--- config.mk ---
export PLATFORM = asap7
export DESIGN_NAME = txn_sequencer_flat
export DESIGN_NICKNAME = d
export VERILOG_FILES = /design/src/rtl/txn_sequencer_if.sv /design/src/rtl/txn_sequencer.sv /design/src/flat_wrapper.sv
export SDC_FILE = /design/constraint.sdc
export NUM_CORES = 1
export LEC_CHECK = 0
export BUFFER_PORTS_ARGS = -buffer_cell BUFx4_ASAP7_75t_R
export CORE_ASPECT_RATIO = 1.4
export CORE_UTILIZATION = 35
export CORNER = TC
export CTS_BUF_LIST = BUFx16f_ASAP7_75t_R
export DETAILED_ROUTE_END_ITERATION = 12
export SYNTH_ARGS = -nofsm -noshare
export SYNTH_HDL_FRONTEND = slang
export SYNTH_SLANG_ARGS = --single-unit
--- constraint.sdc ---
# times in ps, capacitances in fF
create_clock -name clock -period 400 [get_ports clock]
set_input_delay 40 -clock clock [delete_from_list [all_inputs] [get_ports clock]]
set_output_delay 40 -clock clock [all_outputs]
set_load 0.5 [all_outputs]
--- src/rtl/txn_sequencer_if.sv ---
// rtl/txn_sequencer_if.sv - button/status bundle between the board and the game control FSM
interface txn_sequencer_if #(
   parameter int NUM_FIELDS = 3,
   parameter int FIELD_W    = 2
);
   logic                  abort_n;
   logic                  start_signal;
   logic                  load_signal;
   logic                  done_table_init;
   logic                  finished_init;
   logic                  finished_transaction;
   logic                  random_init;
   logic                  init_memory;
   logic                  load_memory;
   logic [NUM_FIELDS-1:0] load_field;
   logic [FIELD_W-1:0]    field_idx;
   logic                  start_transaction;
   logic                  reset_others_n;
   logic                  global_reset_n;
   logic                  txn_timeout;
   logic [3:0]            state_code;

   modport master (
      output abort_n, start_signal, load_signal, done_table_init, finished_init,
             finished_transaction,
      input  random_init, init_memory, load_memory, load_field, field_idx,
             start_transaction, reset_others_n, global_reset_n, txn_timeout, state_code
   );

   modport slave (
      input  abort_n, start_signal, load_signal, done_table_init, finished_init,
             finished_transaction,
      output random_init, init_memory, load_memory, load_field, field_idx,
             start_transaction, reset_others_n, global_reset_n, txn_timeout, state_code
   );
endinterface

--- src/rtl/txn_sequencer.sv ---
// rtl/txn_sequencer.sv - coin-transfer game control FSM: init, N field loads, transaction, timed cleanup
// Optional TRANSACT watchdog is built only when TXN_TIMEOUT_EN is defined.
module txn_sequencer #(
   parameter int NUM_FIELDS = 3,
   parameter int FIELD_W    = 2,
   parameter int RST_HOLD   = 3,
   parameter int TIMEOUT    = 1023
) (
   input  logic           clock,
   input  logic           resetn,
   txn_sequencer_if.slave bus
);
   typedef enum logic [3:0] {
      S_IDLE       = 4'd0,
      S_LOAD       = 4'd1,
      S_WAIT       = 4'd2,
      S_ARMED      = 4'd3,
      S_TRANSACT   = 4'd4,
      S_CLEANUP    = 4'd5,
      S_INIT_TABLE = 4'd6,
      S_INIT_MEM   = 4'd7,
      S_STARTUP    = 4'd8
   } state_t;

   localparam int                  HOLD_W     = $clog2(RST_HOLD + 1);
   localparam logic [HOLD_W-1:0]   HOLD_LAST  = HOLD_W'(RST_HOLD - 1);
   localparam logic [HOLD_W-1:0]   HOLD_MAX   = HOLD_W'(RST_HOLD);
   localparam logic [FIELD_W-1:0]  LAST_FIELD = FIELD_W'(NUM_FIELDS - 1);

   state_t              state_q, state_d;
   logic [FIELD_W-1:0]  field_q, field_d;
   logic [HOLD_W-1:0]   hold_q, hold_d;
   logic                timeout_fire;

`ifdef TXN_TIMEOUT_EN
   localparam int                TO_W    = $clog2(TIMEOUT + 1);
   localparam logic [TO_W-1:0]   TO_LAST = TO_W'(TIMEOUT - 1);

   logic [TO_W-1:0] to_cnt_q, to_cnt_d;
   logic            timeout_q;

   // Counter sits at zero outside TRANSACT, so every entry starts a fresh count.
   always_comb begin
      to_cnt_d = '0;
      if (state_q == S_TRANSACT && to_cnt_q != TO_LAST)
         to_cnt_d = to_cnt_q + TO_W'(1);
   end

   assign timeout_fire = (state_q == S_TRANSACT) && (to_cnt_q == TO_LAST)
                         && !bus.finished_transaction;

   always_ff @(posedge clock) begin
      if (!resetn) begin
         to_cnt_q  <= '0;
         timeout_q <= 1'b0;
      end else begin
         to_cnt_q  <= to_cnt_d;
         timeout_q <= timeout_fire && bus.abort_n;
      end
   end

   assign bus.txn_timeout = timeout_q;
`else
   logic unused_timeout_cfg;
   assign unused_timeout_cfg = (TIMEOUT > 0);
   assign timeout_fire       = 1'b0;
   assign bus.txn_timeout    = 1'b0;
`endif

   always_comb begin
      state_d = state_q;
      field_d = field_q;
      hold_d  = '0;
      if (!bus.abort_n) begin
         state_d = S_CLEANUP;
         field_d = '0;
      end else begin
         case (state_q)
            S_STARTUP:    if (bus.start_signal) state_d = S_INIT_TABLE;
            S_INIT_TABLE: if (bus.done_table_init) state_d = S_INIT_MEM;
            S_INIT_MEM: begin
               if (bus.finished_init) begin
                  state_d = S_CLEANUP;
                  field_d = '0;
               end
            end
            S_IDLE: begin
               if (bus.load_signal) begin
                  state_d = S_LOAD;
                  field_d = '0;
               end
            end
            // Release of the button is the handshake that commits the field.
            S_LOAD: begin
               if (!bus.load_signal)
                  state_d = (field_q == LAST_FIELD) ? S_ARMED : S_WAIT;
            end
            S_WAIT: begin
               if (bus.load_signal) begin
                  state_d = S_LOAD;
                  field_d = field_q + FIELD_W'(1);
               end
            end
            S_ARMED:      if (bus.start_signal) state_d = S_TRANSACT;
            S_TRANSACT: begin
               if (bus.finished_transaction || timeout_fire) begin
                  state_d = S_CLEANUP;
                  field_d = '0;
               end
            end
            S_CLEANUP: begin
               if (hold_q == HOLD_LAST)
                  state_d = S_IDLE;
               else
                  hold_d = (hold_q == HOLD_MAX) ? hold_q : hold_q + HOLD_W'(1);
            end
            default:      state_d = S_STARTUP;
         endcase
      end
   end

   always_ff @(posedge clock) begin
      if (!resetn) begin
         state_q <= S_STARTUP;
         field_q <= '0;
         hold_q  <= '0;
      end else begin
         state_q <= state_d;
         field_q <= field_d;
         hold_q  <= hold_d;
      end
   end

   assign bus.random_init       = (state_q == S_INIT_TABLE);
   assign bus.init_memory       = (state_q == S_INIT_MEM);
   assign bus.load_memory       = (state_q == S_IDLE);
   assign bus.load_field        = (state_q == S_LOAD) ? (NUM_FIELDS'(1) << field_q) : '0;
   assign bus.field_idx         = field_q;
   assign bus.start_transaction = (state_q == S_TRANSACT);
   assign bus.reset_others_n    = (state_q != S_CLEANUP);
   assign bus.global_reset_n    = (state_q != S_STARTUP);
   assign bus.state_code        = state_q;
endmodule

--- src/flat_wrapper.sv ---
// flat-port wrapper written by rule: the top's interface ports become plain ports
module txn_sequencer_flat 
#(
   parameter int NUM_FIELDS = 3,
   parameter int FIELD_W    = 2,
   parameter int RST_HOLD   = 3,
   parameter int TIMEOUT    = 1023
)
  (clock, resetn, bus_abort_n, bus_start_signal, bus_load_signal, bus_done_table_init, bus_finished_init, bus_finished_transaction, bus_random_init, bus_init_memory, bus_load_memory, bus_load_field, bus_field_idx, bus_start_transaction, bus_reset_others_n, bus_global_reset_n, bus_txn_timeout, bus_state_code);
  txn_sequencer_if #(.NUM_FIELDS(NUM_FIELDS), .FIELD_W(FIELD_W)) bus_i ();
  input  logic clock;
  input  logic resetn;
  input wire logic [$bits(bus_i.abort_n)-1:0] bus_abort_n;
  input wire logic [$bits(bus_i.start_signal)-1:0] bus_start_signal;
  input wire logic [$bits(bus_i.load_signal)-1:0] bus_load_signal;
  input wire logic [$bits(bus_i.done_table_init)-1:0] bus_done_table_init;
  input wire logic [$bits(bus_i.finished_init)-1:0] bus_finished_init;
  input wire logic [$bits(bus_i.finished_transaction)-1:0] bus_finished_transaction;
  output wire logic [$bits(bus_i.random_init)-1:0] bus_random_init;
  output wire logic [$bits(bus_i.init_memory)-1:0] bus_init_memory;
  output wire logic [$bits(bus_i.load_memory)-1:0] bus_load_memory;
  output wire logic [$bits(bus_i.load_field)-1:0] bus_load_field;
  output wire logic [$bits(bus_i.field_idx)-1:0] bus_field_idx;
  output wire logic [$bits(bus_i.start_transaction)-1:0] bus_start_transaction;
  output wire logic [$bits(bus_i.reset_others_n)-1:0] bus_reset_others_n;
  output wire logic [$bits(bus_i.global_reset_n)-1:0] bus_global_reset_n;
  output wire logic [$bits(bus_i.txn_timeout)-1:0] bus_txn_timeout;
  output wire logic [$bits(bus_i.state_code)-1:0] bus_state_code;
  assign bus_i.abort_n = bus_abort_n;
  assign bus_i.start_signal = bus_start_signal;
  assign bus_i.load_signal = bus_load_signal;
  assign bus_i.done_table_init = bus_done_table_init;
  assign bus_i.finished_init = bus_finished_init;
  assign bus_i.finished_transaction = bus_finished_transaction;
  assign bus_random_init = bus_i.random_init;
  assign bus_init_memory = bus_i.init_memory;
  assign bus_load_memory = bus_i.load_memory;
  assign bus_load_field = bus_i.load_field;
  assign bus_field_idx = bus_i.field_idx;
  assign bus_start_transaction = bus_i.start_transaction;
  assign bus_reset_others_n = bus_i.reset_others_n;
  assign bus_global_reset_n = bus_i.global_reset_n;
  assign bus_txn_timeout = bus_i.txn_timeout;
  assign bus_state_code = bus_i.state_code;
  txn_sequencer #(.NUM_FIELDS(NUM_FIELDS), .FIELD_W(FIELD_W), .RST_HOLD(RST_HOLD), .TIMEOUT(TIMEOUT)) u_core (.clock(clock), .resetn(resetn), .bus(bus_i));
endmodule
==> key figures, run 1 <==
Run status
  • Run status: complete, no violations

Timing
  • Setup Viol. Count Final: 0
  • Clock period minus worst slack: 290 ps
  • Final critical-path share of the clock period: 72.4%
  • Max-slew violation count: 0
  • Setup TNS Final: 0 ps
  • FMAX: 3.45 GHz
  • Slew headroom: 63.7%
  • RSZ-0062 raised after global routing: no
  • Worst slew pin tran: 116 ps
  • Final Hold Fails: 0
  • Worst Skew: 1.19 ps

Power
  • Pwr/cell area: 9220 mW/mm²
  • Sequential share of power: 24.4%
  • Int Pwr: 0.100 mW
  • Switching part of the total: 26.3%
  • Clk pwr share: 47.5%
  • Pleak: 13.5 nW
  • Comb power frac: 28.1%
  • Psw: 0.0357 mW
  • Max IR drop VDD: 0.00559 V

Layout
  • Layout Cell Area excl Fill: 14.7 µm²
  • Final antenna diode count: 0
  • Layout fillers: 186
  • Nets: 123
  • Area delta synth->final: 36.7%
  • Share of cells above drive strength 1: 44.2%

Placement
  • Gpl congestion: 0.509
  • Buffers on Ports: 22
  • Placement Cell Area: 13.7 µm²
  • Placed wire-length estimate: 199 µm

Logic synthesis
  • Post-synthesis xor/xnor area fraction: 1.49%
  • Async SR Flop Fraction: 0%
  • Yosys top cell by area: DFFHQNx1
  • Syn_nets: 103
  • Largest family of logic cells by synthesized area: simple AND/OR/NAND/NOR gates
  • Dominant synthesized flop cell: DFFHQNx1
  • Post-synthesis simple-gate area fraction: 40.2%
  • Avg Cell Area, Syn: 0.113 µm²
  • Synth unique cells: 33
  • Top-area cell type share of the netlist area: 21.7%
  • Syn Inst Count: 95
  • Synth Register Bits: 8
  • Post-synthesis adder-cell area fraction: 0%
  • Compound-Gate Fraction of Synth Area: 23.3%
  • Sequential element share of the synthesized area: 21.7%
  • Most instantiated cells after synthesis: AND3x1 (11), INVx1 (11), DFFHQNx1 (8), NAND2x1 (8)
  • Mapped Area: 10.8 µm²
  • Syn. warnings: 1
  • Area contributors post-synth: DFFHQNx1 (22%), AND3x1 (8.9%), NAND2x1 (6.5%), INVx1 (4.5%), OA211x2 (4.3%)

Setup path
  • Worst r2r path cells: 5
  • Crit path depth: 4
  • Worst path bufs/invs: 3
  • Crit-path max FO: 12
  • Reg2reg setup slack: 115 ps
  • R2r endpoint: u_core.bus.state_code[1]
  • CP endpoint kind: output port
  • CP startpoint kind: register
  • Top delay family on crit path: flip-flops
  • Worst EP required: 360 ps
  • Crit-path slowest cell: DFFHQNx1
  • Crit-path cells: INVx2, AND4x1, INVx1, BUFx4
  • R2r startpoint: u_core.bus.state_code[0]
  • Crit path kind: reg -> out
  • CP Data Arrival Time: 250 ps
  • CP peak stage delay: 86 ps

Global routing
  • Grt ovf: 0
  • Largest net degree at the start of global routing: 16
  • Vias in the first global route: 924
  • First-pass GRT wire length: 406 µm
  • GR Util All Layers: 5.61%

Detailed routing
  • DR iter-0 viols: 5
  • DR vias: 871
  • Wl on M2: 76 µm
  • Via density: 5.41
  • Post-DR wirelength/cell: 1.47 µm
  • Routed wire length: 236 µm
  • Routed length on M3: 130 µm
  • DR top layer: M5
  • DRC Markers: 0
  • DRT Pass-1 Iters: 2
  • ANT nets after route: 0
  • M4 Wirelength: 17 µm

Clock tree
  • Reg clk slew, reported paths: 7 ps
  • Clock Latency Late Sink: 34 ps
  • CTS Buf Count: 3
  • Clock Sinks: 8
  • H-tree Lvls: 1
  • Hold Buf Count CTS: 0
  • Post-CTS setup buffers: 0
  • TritonCTS clock tree: done
  • Max clock buf depth: 2
  • Root buf cell: BUFx16f
  • Gates resized, CTS repair: 0

Hold path
  • Worst Hold Launch: resetn
  • Worst Hold Depth: 2
  • Worst Hold Path EP: u_core.bus.state_code[3]
  • Hold Crit Class: in -> reg

Floorplan
  • Core ar.: 30.1 µm²
  • Die Ht: 8.56 µm
  • Initial Util: 35.8%
  • Row count: 24
  • Die area: 57.2 µm²
  • Die X: 6.69 µm
  • # IOs: 24

Run
  • Max-cap viol count: 0
-- how the worst max path moves through the flow --
stage,start,end,slack (ps)
final,u_core.bus.state_code[0],bus_reset_others_n,110
after global routing,u_core.bus.state_code[0],bus_reset_others_n,101
after CTS,u_core.bus.state_code[0],bus_reset_others_n,111
after detailed placement,u_core.bus.state_code[0],u_core.bus.state_code[1],113
after global placement,u_core.bus.state_code[0],u_core.bus.state_code[1],118
after floorplan,u_core.bus.state_code[2],u_core.bus.state_code[1],155
-- worst reg2reg max path, delay by kind of cell (launching register included) --
family | cells | stage delay (ps)
AND/OR/NAND/NOR | 2 | 85
flip-flops | 1 | 90
buffers and inverters | 1 | 36
AO/OA/AOI/OAI | 2 | 59
-- cell families (layout without fill, tap and decap cells) --
family / Yosys count / in the layout
AO/OA/AOI/OAI: 19 / 19
XOR/XNOR: 1 / 1
buffers and inverters: 22 / 40
flip-flops: 8 / 8
other: 1 / 1
AND/OR/NAND/NOR: 44 / 44
-- power groups by stage --
| stage | Clock, mW | Combinational [mW] | Sequential (mW) |
|---|---|---|---|
| 2_1_floorplan | 0 | 0.0357 | 0.0280 |
| 3_3_place_gp | 0 | 0.0382 | 0.0335 |
| 3_5_place_dp | 0 | 0.0382 | 0.0335 |
| 4_1_cts | 0.0648 | 0.0383 | 0.0332 |
| 5_1_grt | 0.0661 | 0.0400 | 0.0335 |
| 6_report | 0.0644 | 0.0381 | 0.0331 |
-- state kept, by name, summed over array words and instances, names as in the netlist --
register and count:
u_core.bus.state_code 4, u_core.bus.field_idx 2, u_core.hold_q 2
-- layout make-up --
cell class / count / area, µm² / share of cell area [%]
clock buffers: 3 / 0.962 / 6.54
inverters: 15 / 0.729 / 4.96
multi-input cells: 64 / 7.00 / 47.6
flip-flops and latches: 8 / 2.33 / 15.9
well taps: 48 / 1.40 / 9.51
tie cells: 1 / 0.0437 / 0.297
repair buffers: 22 / 2.25 / 15.3
-- cell usage in the layout (no fill, tap or decap), drive strengths merged, types with 2 or more instances in the layout --
master | Yosys | routed
AND3 | 12 | 12
DFFHQN | 8 | 8
AND2 | 5 | 5
NAND2 | 8 | 8
INV | 15 | 15
AND4 | 4 | 4
AND5 | 2 | 2
OR3 | 5 | 5
NOR2 | 3 | 3
AOI21 | 3 | 3
BUF | 7 | 25
OR2 | 2 | 2
OR4 | 2 | 2
OA21 | 3 | 3
OA211 | 4 | 4
AO32 | 2 | 2
-- metal layers --
layer / vias to the layer above / global-route usage, %
M7: - / 0
M6: 0 / 0
M5: 0 / 2.63
M4: 18 / 2.05
M3: 39 / 12.4
M2: 446 / 9.68
M1: 368 / -
-- stage by stage --
step	hold slack (ps)	power, mW	cells	setup slack, ps	utilization [%]
floorplan	34.3	0.0637	95	155	-
global placement	64.2	0.0717	158	118	45.7
detailed placement	64.7	0.0718	158	113	45.7
CTS	27.8	0.136	161	111	48.9
global route	28.3	0.140	161	101	48.9
finish	27.7	0.136	161	110	48.9
Power figures use the tool's default switching activity.
==> inputs of run 2 (changes only) <==
==> constraint.sdc (replaced) <==
# times in ps, capacitances in fF
create_clock -name clock -period 290 [get_ports clock]
set_input_delay 29 -clock clock [delete_from_list [all_inputs] [get_ports clock]]
set_output_delay 29 -clock clock [all_outputs]
set_load 0.5 [all_outputs]
==> key figures, run 2 (synthesis results as in run 1) <==
Power
  • Pwr/cell area: 12600 mW/mm² (+37%)
  • Psw: 0.0501 mW (+40%)
  • Switching part of the total: 26.3% (-0.040 points)
  • Clk pwr share: 46.4% (-1.1 points)
  • Int Pwr: 0.141 mW (+41%)
  • Sequential share of power: 21.7% (-2.7 points)
  • Pwr Total: 0.191 mW (+41%)
  • Comb power frac: 31.8% (+3.7 points)
  • Max IR drop VDD: 0.00551 V (-1.5%)
  • Pleak: 14.2 nW (+5.2%)

Setup path
  • Crit-path max FO: 8 (-4)
  • CP startpoint kind: register
  • CP endpoint kind: output port
  • Crit path kind: reg -> out
  • Worst EP required: 261 ps (-99 ps)
  • Crit-path slowest cell: DFFHQNx1
  • CP Data Arrival Time: 237 ps (-13 ps)
  • Top delay family on crit path: buffers and inverters
  • Worst path bufs/invs: 4 (+1)
  • Reg2reg setup slack: 26 ps (-89 ps)
  • Crit-path cells: INVx2, AND4x1, BUFx3, INVx1, BUFx4
  • CP peak stage delay: 73 ps (-12 ps)

Global routing
  • GR Util All Layers: 5.60% (-0.013 points)
  • First-pass GRT wire length: 409 µm (+0.74%)
  • Vias in the first global route: 884 (-4.3%)
  • Largest net degree at the start of global routing: 15 (-1)
  • Grt ovf: 0 (unchanged)

Floorplan
  • Die X: 6.69 µm (unchanged)
  • Core ar.: 30.1 µm² (unchanged)
  • Initial Util: 35.8% (unchanged)
  • Die Ht: 8.56 µm (unchanged)
  • Die area: 57.2 µm² (unchanged)
  • Row count: 24 (unchanged)
  • # IOs: 24 (unchanged)

Detailed routing
  • DRT Pass-1 Iters: 2 (unchanged)
  • Routed length on M3: 132 µm (+1.5%)
  • DR iter-0 viols: 24 (+19)
  • Via density: 5.60 (+3.4%)
  • Routed wire length: 245 µm (+3.8%)
  • M4 Wirelength: 18 µm (+5.9%)
  • Post-DR wirelength/cell: 1.48 µm (+0.69%)
  • ANT nets after route: 0 (unchanged)
  • DRC Markers: 0 (unchanged)
  • Wl on M2: 84 µm (+11%)
  • DR vias: 929 (+6.7%)

Run
  • Max-cap viol count: 0 (unchanged)

Clock tree
  • Hold Buf Count CTS: 0 (unchanged)
  • Post-CTS setup buffers: 0 (unchanged)
  • Root buf cell: BUFx16f
  • TritonCTS clock tree: done
  • CTS Buf Count: 3 (unchanged)
  • H-tree Lvls: 1 (unchanged)
  • Reg clk slew, reported paths: 7 ps (about the same)
  • Clock Latency Late Sink: 34 ps (about the same)
  • Gates resized, CTS repair: 0 (unchanged)
  • Max clock buf depth: 2 (unchanged)
  • Clock Sinks: 8 (unchanged)

Timing
  • Worst Skew: 0.735 ps (-0.459 ps)
  • FMAX: 3.76 GHz
  • Worst slew pin tran: 80.8 ps (-35.4 ps)
  • Final critical-path share of the clock period: 91.7%
  • Setup TNS Final: 0 ps (unchanged)
  • Setup Viol. Count Final: 0 (unchanged)
  • Max-slew violation count: 0 (unchanged)
  • RSZ-0062 raised after global routing: no
  • Clock period minus worst slack: 266 ps
  • Slew headroom: 74.7% (+11 points)
  • Final Hold Fails: 0 (unchanged)

Placement
  • Placed wire-length estimate: 206 µm (+3.4%)
  • Buffers on Ports: 22 (unchanged)
  • Gpl congestion: 0.511 (+0.35%)

Hold path
  • Hold Crit Class: in -> reg

Layout
  • Share of cells above drive strength 1: 46.6% (+2.4 points)
  • Commonest non-fill, non-tap cell in the layout: BUFx4
  • Highest-count cells in the layout ignoring fill and taps: BUFx4 (22), INVx1 (11), AND3x1 (11), NAND2x1 (8), DFFHQNx1 (8)
  • Nets: 128 (+4.1%)
  • Area delta synth->final: 40.8%
  • Final antenna diode count: 0 (unchanged)
  • Max reg flops: 4 (unchanged)

Run status
  • Run status: complete, no violations
==> run 2: cell types whose count changed in the layout (fill, tap and decap cells not counted), sizes merged <==
cell,previous run,this run
BUF,25,30
==> run 2: final timing paths <==
path / startpoint / end / cells after the start
setup / recovery: u_core.bus.state_code[0] / bus_reset_others_n / 5
hold / removal: resetn / u_core.bus.state_code[3] / 2
setup reg to reg: u_core.bus.state_code[2] / u_core.bus.state_code[1] / 5
hold reg to reg: u_core.hold_q[0] / u_core.hold_q[1] / 2
==> run 2: worst register-to-register path, stage by stage (launching register included) <==
cell and delay (ps):
DFFHQNx1 79, AND2x4 39, AO22x2 30, AO32x1 38, OR5x1 47, AOI221x1 17
==> run 2: layer usage <==
layer	GRT usage (%)	vias up	part of all wire [%]
M7	0	-	0
M6	0	0	0
M5	2.13	0	3.7
M4	1.90	15	7.3
M3	12.0	52	54
M2	10.8	484	34
M1	-	378	-
==> run 2: layout make-up <==
cell class	instances	area, µm²
timing repair buffer	27	2.68
clock buffer	3	0.962
fill	172	14.9
inverter	15	0.729
sequential	8	2.33
tap	48	1.40
multi-input combinational	64	7.00
tie	1	0.0437
==> run 2: metrics by stage <==
stage / cell area, µm² / hold WS [ps] / std cells / setup slack, ps / utilization (%)
after floorplan: 10.8 / 23.3 / 95 / 44.8 / -
after global placement: 14.2 / 52.8 / 163 / 24.5 / 47.1
after detailed placement: 14.2 / 53.3 / 163 / 21.0 / 47.1
after CTS: 15.1 / 17.2 / 166 / 24.3 / 50.3
after global routing: 15.1 / 18.9 / 166 / 16.3 / 50.3
final: 15.1 / 17.7 / 166 / 24.1 / 50.3
==> run 2: power by group through the flow <==
stage                     logic, mW  registers [mW]  clock network, mW
after detailed placement     0.0606          0.0420                  0
final                        0.0607          0.0415             0.0885
after global routing         0.0635          0.0418             0.0898
after floorplan              0.0493          0.0386                  0
after global placement       0.0607          0.0420                  0
after CTS                    0.0608          0.0415             0.0890
==> inputs of run 3 (changes only) <==
--- a/config.mk
+++ b/config.mk
@@ -11,6 +11,7 @@
 export CORNER = TC
 export CTS_BUF_LIST = BUFx16f_ASAP7_75t_R
 export DETAILED_ROUTE_END_ITERATION = 12
+export GPL_TIMING_DRIVEN = 0
 export SYNTH_ARGS = -nofsm -noshare
 export SYNTH_HDL_FRONTEND = slang
 export SYNTH_SLANG_ARGS = --single-unit
==> key figures, run 3 (synthesis results as in run 1) <==
Power
  • Int Pwr: 0.141 mW (+0.57%)
  • Pwr/cell area: 12600 mW/mm² (-0.22%)
  • Psw: 0.0503 mW (+0.49%)
  • Sequential share of power: 20.0% (-1.7 points)
  • Switching part of the total: 26.3% (about the same)
  • Clk pwr share: 46.0% (-0.4 points)
  • Comb power frac: 34.0% (+2.2 points)
  • Pleak: 14.4 nW (+1.3%)
  • Max IR drop VDD: 0.00584 V (+6.1%)

Detailed routing
  • DR top layer: M5
  • DR vias: 923 (-0.65%)
  • Routed wire length: 240 µm (-2.0%)
  • DRT Pass-1 Iters: 4 (+2)
  • M4 Wirelength: 16 µm (-11%)
  • Post-DR wirelength/cell: 1.44 µm (-2.6%)
  • DRC Markers: 0 (unchanged)
  • ANT nets after route: 0 (unchanged)
  • Via density: 5.53 (-1.2%)
  • Wl on M2: 80 µm (-4.8%)
  • Routed length on M3: 130 µm (-1.5%)
  • DR iter-0 viols: 15 (-38%)

Timing
  • RSZ-0062 raised after global routing: no
  • Max-slew violation count: 0 (unchanged)
  • Clock period minus worst slack: 261 ps (-5.25 ps)
  • Slack of the critical path: 29.3 ps (+5.25 ps)
  • Final critical-path share of the clock period: 89.9% (-1.8 points)
  • FMAX: 3.84 GHz (+2.0%)
  • Worst Skew: 0.794 ps (+0.0590 ps)
  • Setup TNS Final: 0 ps (unchanged)
  • Setup Viol. Count Final: 0 (unchanged)
  • Worst slew pin tran: 60.7 ps (-20.2 ps)
  • Slew headroom: 81.0% (+6.3 points)
  • Final Hold Fails: 0 (unchanged)

Layout
  • Final antenna diode count: 0 (unchanged)
  • Share of cells above drive strength 1: 47.1% (+0.45 points)
  • Nets: 129 (+0.78%)
  • Commonest non-fill, non-tap cell in the layout: BUFx4
  • Area delta synth->final: 41.9%
  • Max reg flops: 4 (unchanged)
  • Highest-count cells in the layout ignoring fill and taps: BUFx4 (21), INVx1 (11), AND3x1 (11), NAND2x1 (8), DFFHQNx1 (8)
  • Core Util, Final: 50.7% (+0.39 points)
  • Layout fillers: 182 (+5.8%)

Clock tree
  • TritonCTS clock tree: done
  • H-tree Lvls: 1 (unchanged)
  • Max clock buf depth: 2 (unchanged)
  • Post-CTS setup buffers: 0 (unchanged)
  • Clock Sinks: 8 (unchanged)
  • Root buf cell: BUFx16f
  • Gates resized, CTS repair: 0 (unchanged)
  • Clock Latency Late Sink: 34 ps (about the same)
  • CTS Buf Count: 3 (unchanged)
  • Reg clk slew, reported paths: 7 ps (about the same)
  • Hold Buf Count CTS: 0 (unchanged)

Setup path
  • Crit path kind: reg -> out
  • CP Data Arrival Time: 232 ps (-5 ps)
  • Crit-path max FO: 10 (+2)
  • Reg2reg setup slack: 34 ps (+8 ps)
  • CP endpoint kind: output port
  • CP startpoint kind: register
  • Worst EP required: 261 ps (about the same)

Floorplan
  • Initial Util: 35.8% (unchanged)
  • Row count: 24 (unchanged)
  • # IOs: 24 (unchanged)
  • Die Ht: 8.56 µm (unchanged)
  • Core ar.: 30.1 µm² (unchanged)
  • Die X: 6.69 µm (unchanged)
  • Die area: 57.2 µm² (unchanged)

Placement
  • Buffers on Ports: 21 (-4.5%)
  • Placed wire-length estimate: 199 µm (-3.3%)
  • Worst slack, placed: 32.9 ps (+11.9 ps)
  • Gpl congestion: 0.492 (-3.7%)

Run status
  • Run status: complete, no violations

Global routing
  • First-pass GRT wire length: 402 µm (-1.7%)
  • GR Util All Layers: 5.53% (-0.065 points)
  • Vias in the first global route: 938 (+6.1%)
  • Largest net degree at the start of global routing: 11 (-4)
  • Grt ovf: 0 (unchanged)

Run
  • Max-cap viol count: 0 (unchanged)

Hold path
  • Hold Crit Class: in -> reg
-- run 3: changes by cell type in the layout (fill, tap and decap cells not counted) --
cell and delta:
BUFx4 -1, BUFx2 +5, BUFx6f +2, BUFx3 -5
-- run 3: power groups by stage --
| stage | combinational (mW) | sequential [mW] | clock [mW] |
|---|---|---|---|
| after floorplan | 0.0493 | 0.0386 | 0 |
| after global placement | 0.0650 | 0.0388 | 0 |
| after detailed placement | 0.0651 | 0.0387 | 0 |
| after CTS | 0.0653 | 0.0382 | 0.0889 |
| after global routing | 0.0680 | 0.0384 | 0.0907 |
| final | 0.0652 | 0.0383 | 0.0882 |
-- run 3: path summary, 6_finish.rpt --
| path | start | to | cells after the start |
|---|---|---|---|
| setup / recovery | u_core.bus.state_code[3] | bus_load_field[1] | 5 |
| hold / removal | resetn | u_core.bus.state_code[3] | 2 |
| setup reg to reg | u_core.bus.state_code[1] | u_core.bus.state_code[1] | 6 |
| hold reg to reg | u_core.hold_q[0] | u_core.hold_q[1] | 2 |
-- run 3: cell type report --
class,count,area (µm²),area share [%]
repair buffers,21,2.14,14.0
flip-flops and latches,8,2.33,15.3
well taps,48,1.40,9.17
clock buffers,3,0.962,6.30
plain buffers,7,0.656,4.30
inverters,15,0.729,4.78
multi-input cells,64,7.00,45.8
tie cells,1,0.0437,0.287
-- run 3: critical path: stages, from the launching register on --
cell and delay [ps]:
DFFHQNx1 47, BUFx2 30, BUFx2 37, AND3x1 33, AND3x1 26, BUFx4 24
-- run 3: metal layers --
metal / up-vias / global-route usage (%)
M1: 380 / -
M2: 482 / 9.46
M4: 20 / 2.13
M6: 0 / 0
M7: - / 0
M5: 0 / 2.99
M3: 41 / 12.0
-- run 3: metrics by stage --
stage               total power, mW  hold WS, ps  instances  cell area (µm²)
floorplan                    0.0879         23.3         95             10.8
global placement              0.104         52.8        164             14.3
detailed placement            0.104         53.0        164             14.3
CTS                           0.192         16.5        167             15.3
global route                  0.197         17.7        167             15.3
finish                        0.192         17.0        167             15.3
